$ cat src/rtl/user_seq_pkg.sv
// user_seq_pkg: shared constants, FSM state encoding and the one-hot helper
// used by the player-side sequence checker.
package user_seq_pkg;

  localparam int P_DATA_DEF = 4;
  localparam int P_KEY_DEF  = 4;

  typedef logic [2:0] state_t;

  localparam state_t ST_IDLE     = 3'd0;
  localparam state_t ST_WAIT_KEY = 3'd1;
  localparam state_t ST_COMPARE  = 3'd2;
  localparam state_t ST_DONE_OK  = 3'd3;
  localparam state_t ST_DONE_ERR = 3'd4;

  // True when exactly one bit of v is set (v zero-extended by the caller).
  function automatic logic is_onehot(input logic [31:0] v);
    logic [31:0] m_s;
    m_s = v - 32'd1;
    return (v != 32'd0) && ((v & m_s) == 32'd0);
  endfunction

endpackage

$ cat src/rtl/key_edge_detect.sv
// key_edge_detect: keeps one cycle of key history and reports per-key rising
// edges. 'single' means exactly one key rose and no other key is held, which
// is the only pattern the checker accepts as a valid press.
module key_edge_detect
  import user_seq_pkg::*;
#(
  parameter int P_KEY = P_KEY_DEF
) (
  input  logic             clk,
  input  logic             R,
  input  logic [P_KEY-1:0] key,
  output logic [P_KEY-1:0] rise,
  output logic             single
);

  logic [P_KEY-1:0] key_q_r;
  logic [31:0]      rise_ext_s;

  // Key history register: one-cycle delayed copy of the debounced keys.
  always_ff @(posedge clk or negedge R) begin
    if (!R) begin
      key_q_r <= '0;
    end else begin
      key_q_r <= key;
    end
  end

  assign rise       = key & ~key_q_r;
  assign rise_ext_s = 32'(rise);
  // A valid press: a lone rising key with nothing else held down.
  assign single     = is_onehot(rise_ext_s) && (key == rise);

endmodule

$ cat config.mk
export PLATFORM = ihp-sg13g2
export DESIGN_NAME = key_edge_detect
export DESIGN_NICKNAME = d
export VERILOG_FILES = /design/src/rtl/user_seq_pkg.sv /design/src/rtl/key_edge_detect.sv
export SDC_FILE = /design/constraint.sdc
export NUM_CORES = 1
export LEC_CHECK = 0
export ABC_AREA = 1
export BUFFER_PORTS_ARGS = -buffer_cell sg13g2_buf_2
export CAP_MARGIN = 20
export CORE_AREA = 22 22 85 88
export DETAILED_ROUTE_END_ITERATION = 6
export DIE_AREA = 0 0 107 110
export SLEW_MARGIN = 20
export SYNTH_ARGS = -nofsm -noshare
export SYNTH_HDL_FRONTEND = slang
export SYNTH_SLANG_ARGS = --single-unit
$ cat constraint.sdc
create_clock -name clk -period 0.8 [get_ports clk]
set_input_delay 0.16 -clock clk [delete_from_list [all_inputs] [get_ports clk]]
set_output_delay 0.16 -clock clk [all_outputs]
set_load 0.01 [all_outputs]
==> reports/metrics.yaml, run 1 <==
synth:
  ys_ff_latch: 4
  synth_area_leaders: "dfrbpq_1, nand2_1, nand2_2"
  synth_area_um2: 422.8
  synth_seq_area_share: 0.4635
  yosysUniqueCellTypes: 12
  yosysWarningCount: 1
  synthesis.nets: 35
  yosys.area.top_type: "dfrbpq_1"
  synth_top_area_frac: 0.4635
  postSynthAreaPerCell_um2: 14.58
  synthCells: 29
placed_design:
  place_congestion: 0.4562
  dp_cells: 40
  placed_cell_area_um2: 520.7
  pre_cts_slack_ns: -0.01577
  dp_hpwl_um: 861.2
  port_buffers: 10
grt:
  grt_usage: 0.01312
  grt_max_degree: 5
  grt_pass1_vias: 200
  overflow: 0
  antenna_found_initial: 0
  grt_pass1_wl_mm: 1.432
critical_path:
  worstPathRequired_ns: 0.64
  crit_arrival_ns: 0.75
  crit_fanout: 4
  critPathKind: "reg -> out"
  critPathLaunchType: "flop"
  end_kind: "primary output"
clocking:
  numCtsBuffers: 3
  root_buffer: "buf_2"
  path_clk_slew_ns: 0.03
  cts_buffer_depth: 2
  cts_tree: "done"
  h-tree-depth: 1
  clock-sinks: 4
  cts_hold_buf: 0
power_and_ir_drop:
  total_power_uw: 465.9
  leakage_nw: 217.3
  peakVddDrop_mv: 0.7434
  power_density_mw_per_mm2: 823.1
cells_and_area:
  syn2layout_area_growth_pct: 33.91
  final_cell_mix: "buf_2, nand2_2, nand2_1, inv_1, dfrbpq_1"
  final_common_cell: "buf_2"
  finish.instance_area_um2: 566.1
  final_cells: 43
  drive_gt1_frac: 0.6744
  largest_reg_flops: 4
  regMostFlops: "key_q_r"
  reg.largest.list: "key_q_r x4"
  num_antenna_cells: 0
  nNetsFinal: 51
timing:
  max_freq_ghz: 1.101
  maxSlewViolCount: 0
  setup_viol: 1
  drv_fanout: 0
  holdWs_ns: 0.1295
  tightest_slew_ns: 0.08056
  rsz0062_at_grt: "true"
  period_needed_ns: 0.9086
  fin_ws_ns: -0.1086
  hold_viol_final: 0
  relSlewSlack: 0.9679
  finalCritPeriodShare: 1.136
detailed_routing:
  drt_pass1_iterations: 2
  drt-wirelength-per-cell_um: 22.09
  dr.first_iter.drc_count: 17
  routed-wl-metal4_um: 0
  dr_wl_metal3_um: 314
  route.detailed.drc: 0
  wl_metal2_um: 635
  wirelength_um: 950
  num_vias: 183
  via_per_inst: 4.256
  ant_nets: 0
floorplan:
  pin_count: 11
  dieWidth_um: 107
  dieArea_mm2: 0.01177
  die_h_um: 110
  nWellTaps: 0
  initial_utilization: 0.1046
  rows: 17
  core_mm2: 0.004041
outcome:
  outcome: "finished with violations"
  violations: "negative setup slack"
hold_path:
  hp-class: "in -> reg"
  min_from: "key[3]"
  hold_depth: 1
  whs_endpoint: "key_q_r[3]"
flow_run:
  maxCapViolations: 0
per-layer routing:
metal,vias up,track usage,share of wire
Metal1,115,-,-
Metal2,68,0.03799,0.67
Metal3,0,0.01688,0.33
Metal4,0,0,0
Metal5,-,0,0
worst max-delay path by stage:
| stage | to | depth (start not counted) | start |
|---|---|---|---|
| final | single | 7 | key_q_r[1] |
| after global routing | single | 7 | key_q_r[1] |
| after CTS | single | 7 | key_q_r[1] |
| after detailed placement | single | 8 | key[1] |
| after global placement | single | 7 | key[1] |
| after floorplan | single | 6 | key_q_r[1] |
worst max-delay path: stages (launching register included):
cell and delay [ns]:
dfrbpq_2 0.20, inv_4 0.03, nand2_2 0.05, nand2_2 0.07, nor3_2 0.08, nor2_2 0.05, nor2_2 0.05, buf_2 0.09
area by class of cell:
class,count,area (um2)
Fill cell,313,3475
Sequential cell,4,197.8
Multi-Input combinational cell,18,192.3
Timing Repair Buffer,11,97.98
Inverter,7,50.80
Clock buffer,3,27.22
power by group:
group / switching (mW) / internal [mW] / total, mW
Clock: 0.0453 / 0.0729 / 0.118
Sequential: 0.00408 / 0.275 / 0.279
Combinational: 0.0364 / 0.0321 / 0.0685
Yosys cell counts:
master and count:
a21oi_1 1, dfrbpq_1 4, inv_1 4, inv_2 1, inv_4 2, nand2_1 6, nand2_2 4, nand2b_2 1
nand3_1 1, nor2_1 2, nor2b_2 2, nor3_2 1
timing repair:
| action | in CTS | in global routing |
|---|---|---|
| setup endpoints to repair | 1 | 2 |
| setup buffers | 0 | 0 |
| pin swaps | 2 | 1 |
| gates resized for setup | 3 | 2 |
through the flow:
stage / util / setup TNS (ns)
finish: 0.1401 / -0.1086
global route: 0.1401 / -0.2022
global placement: 0.1289 / 0
floorplan: - / 0
CTS: 0.1379 / -0.1169
detailed placement: 0.1289 / -0.01577
cells by family after synthesis:
family                 count (synthesis)  synth area share
flip-flops                             4            0.4635
AND/OR/NAND/NOR                       17            0.3948
AO/OA/AOI/OAI                          1           0.02146
buffers and inverters                  7            0.1202
Note: power is estimated with default switching activity, not from simulation.
==> inputs of run 2 (changes only) <==
- ABC_AREA: 1 -> default
==> run 2 against run 1 <==
The flow still finishes with violations (negative setup slack); final area shrank 7.4%; sequential power is essentially flat; global-route usage is essentially flat; combinational power shrank 13%; sequential share of layout area grew 3.1 points; non-clock buffer count grew 8; critical path depth shrank 2; first-iteration DRC count shrank 47%; core utilization shrank 1.0 points; largest cell class unchanged.
==> reports/metrics.yaml, run 2 <==
synth:
  synthFlopType: "dfrbpq_1"
  synth_top_area_frac: 0.5870  # +0.1234
  postSynthAreaPerCell_um2: 20.87  # +43%
  yosysWarningCount: 1  # unchanged
  synth_area_um2: 333.9  # -21%
  synthesis.nets: 22  # -37%
  yosysUniqueCellTypes: 11  # -1
  yosysMostFrequentCell: "dfrbpq_1"
  ys_ff_latch: 4  # unchanged
  synth_seq_area_share: 0.5870  # +0.1234
  yosys.area.top_type: "dfrbpq_1"
  synth_area_leaders: "dfrbpq_1, nor2b_2, mux2_1"
  synthCells: 16  # -45%
  synthTopCellsByCount: "dfrbpq_1, nor2b_1, nor2b_2"
grt:
  grt_usage: 0.01294  # -0.0001797
  grt_max_degree: 5  # unchanged
  antenna_found_initial: 0  # unchanged
  overflow: 0  # unchanged
  grt_pass1_wl_mm: 1.332  # -7.0%
  grt_pass1_vias: 204  # +2.0%
clocking:
  clock-sinks: 4  # unchanged
  cts_buffer_depth: 2  # unchanged
  post-cts-setup-buffer-count: 0  # unchanged
  root_buffer: "buf_2"
  numCtsBuffers: 3  # unchanged
  h-tree-depth: 1  # unchanged
  cts_tree: "done"
  path_clk_slew_ns: 0.03  # about the same
critical_path:
  crit_chain: "nor2b_2 > nor2_2 > mux2_1 > a221oi_1 > buf_2"
  critPathLaunchType: "flop"
  slowest_delay_ns: 0.19  # about the same
  crit_arrival_ns: 0.88  # +0.13 ns
  end_kind: "primary output"
  critPathKind: "reg -> out"
  crit_fanout: 2  # -2
  worstPathRequired_ns: 0.64  # about the same
  crit_slowest_cell: "dfrbpq_2"
timing:
  maxSlewViolCount: 0  # unchanged
  hold_viol_final: 0  # unchanged
  setup_tns_ns: -0.2424  # -0.1337 ns
  holdWs_ns: 0.1323  # +0.002751 ns
  period_needed_ns: 1.042  # +0.1337 ns
  tightest_slew_ns: 0.1399  # +0.05938 ns
  setup_viol: 1  # unchanged
  rsz0062_at_grt: "true"
  relSlewSlack: 0.9442  # -0.02368
  max_freq_ghz: 0.9594  # -13%
  finalCritPeriodShare: 1.303  # +0.1672
  drv_fanout: 0  # unchanged
  fin_ws_ns: -0.2424  # -0.1337 ns
detailed_routing:
  dr_wl_metal3_um: 649  # +110%
  highest_layer: "Metal3"
  drt-wirelength-per-cell_um: 24.37  # +10%
  routed-wl-metal4_um: 0  # unchanged
  ant_nets: 0  # unchanged
  wl_metal2_um: 276  # -57%
  wirelength_um: 926  # -2.5%
  via_per_inst: 4.789  # +13%
  route.detailed.drc: 0  # unchanged
  dr.first_iter.drc_count: 9  # -8
  num_vias: 182  # -0.55%
  drt_pass1_iterations: 2  # unchanged
flow_run:
  maxCapViolations: 0  # unchanged
hold_path:
  hold_depth: 1  # unchanged
  hp-class: "in -> reg"
floorplan:
  rows: 17  # unchanged
  dieWidth_um: 107  # unchanged
  core_mm2: 0.004041  # unchanged
  pin_count: 11  # unchanged
  dieArea_mm2: 0.01177  # unchanged
  initial_utilization: 0.08262  # -0.02200
  die_h_um: 110  # unchanged
  nWellTaps: 0  # unchanged
power_and_ir_drop:
  power_density_mw_per_mm2: 880.9  # +7.0%
  total_power_uw: 461.9  # -0.86%
  peakVddDrop_mv: 6.554  # +780%
  leakage_nw: 220.4  # +1.4%
cells_and_area:
  num_antenna_cells: 0  # unchanged
  regMostFlops: "key_q_r"
  final_cells: 38  # -12%
  nNetsFinal: 46  # -9.8%
  final_common_cell: "buf_2"
  final_cell_mix: "buf_2, buf_1, nor2b_2, dfrbpq_2, dfrbpq_1"
  reg.largest.list: "key_q_r x4"
  finish.instance_area_um2: 524.4  # -7.4%
  utilization: 0.1298  # -0.01033
  fill_cells: 314  # +0.32%
  syn2layout_area_growth_pct: 57.07
  largest_reg_flops: 4  # unchanged
  drive_gt1_frac: 0.5263  # -0.1481
placed_design:
  place_congestion: 0.5178  # +14%
  dp_cells: 35  # -13%
  port_buffers: 10  # unchanged
  placed_cell_area_um2: 493.5  # -5.2%
  dp_hpwl_um: 787.1  # -8.6%
  pre_cts_slack_ns: -0.2031  # -0.1873 ns
outcome:
  violations: "negative setup slack"
  outcome: "finished with violations"
-- run 2: critical path, delay by kind of cell, from the launching register on --
| kind | cells | cell delay (ns) |
|---|---|---|
| compound gates | 1 | 0.15 |
| buf+inv | 1 | 0.13 |
| flops | 1 | 0.19 |
| mux | 1 | 0.17 |
| simple gates | 2 | 0.12 |
-- run 2: cell type report --
cell class,count,area [um2],share of cell area
Sequential cell,4,199.6,0.3806
Inverter,1,5.443,0.01038
Clock buffer,3,27.22,0.05190
Timing Repair Buffer,19,156.0,0.2976
Multi-Input combinational cell,11,136.1,0.2595
-- run 2: path summary, 6_finish.rpt --
kind / start / endpoint / slack (ns)
setup / recovery: key_q_r[0] / single / -0.24
hold / removal: key[3] / key_q_r[3] / 0.13
max in group asynchronous: R / key_q_r[3] / 0.56
min in group asynchronous: R / key_q_r[0] / 0.22
-- run 2: cell families (layout without fill, tap and decap cells) --
| family | Yosys count | count (layout) | synth area share |
|---|---|---|---|
| AOI/OAI and AO/OA | 2 | 2 | 0.07065 |
| buffers and inverters | 1 | 23 | 0.01630 |
| DFF | 4 | 4 | 0.5870 |
| muxes | 1 | 1 | 0.05435 |
| and+or+nand+nor | 8 | 8 | 0.2717 |
-- run 2: where the power goes --
part	total, mW	switching (mW)	internal (mW)
clock network	0.123	0.0501	0.0731
registers	0.279	0.00306	0.276
logic	0.0595	0.0251	0.0344
total	0.462	0.0782	0.384
-- run 2: per-layer routing --
layer | up-vias | GRT usage
Metal2 | 80 | 0.01593
Metal1 | 102 | -
Metal5 | - | 0
Metal4 | 0 | 0
Metal3 | 0 | 0.03344
-- run 2: what timing repair did --
item | CTS | global route
resized for setup | 1 | 1
hold buffers | 0 | 0
gates cloned | 0 | 0
endpoints found under the setup margin | 1 | 1
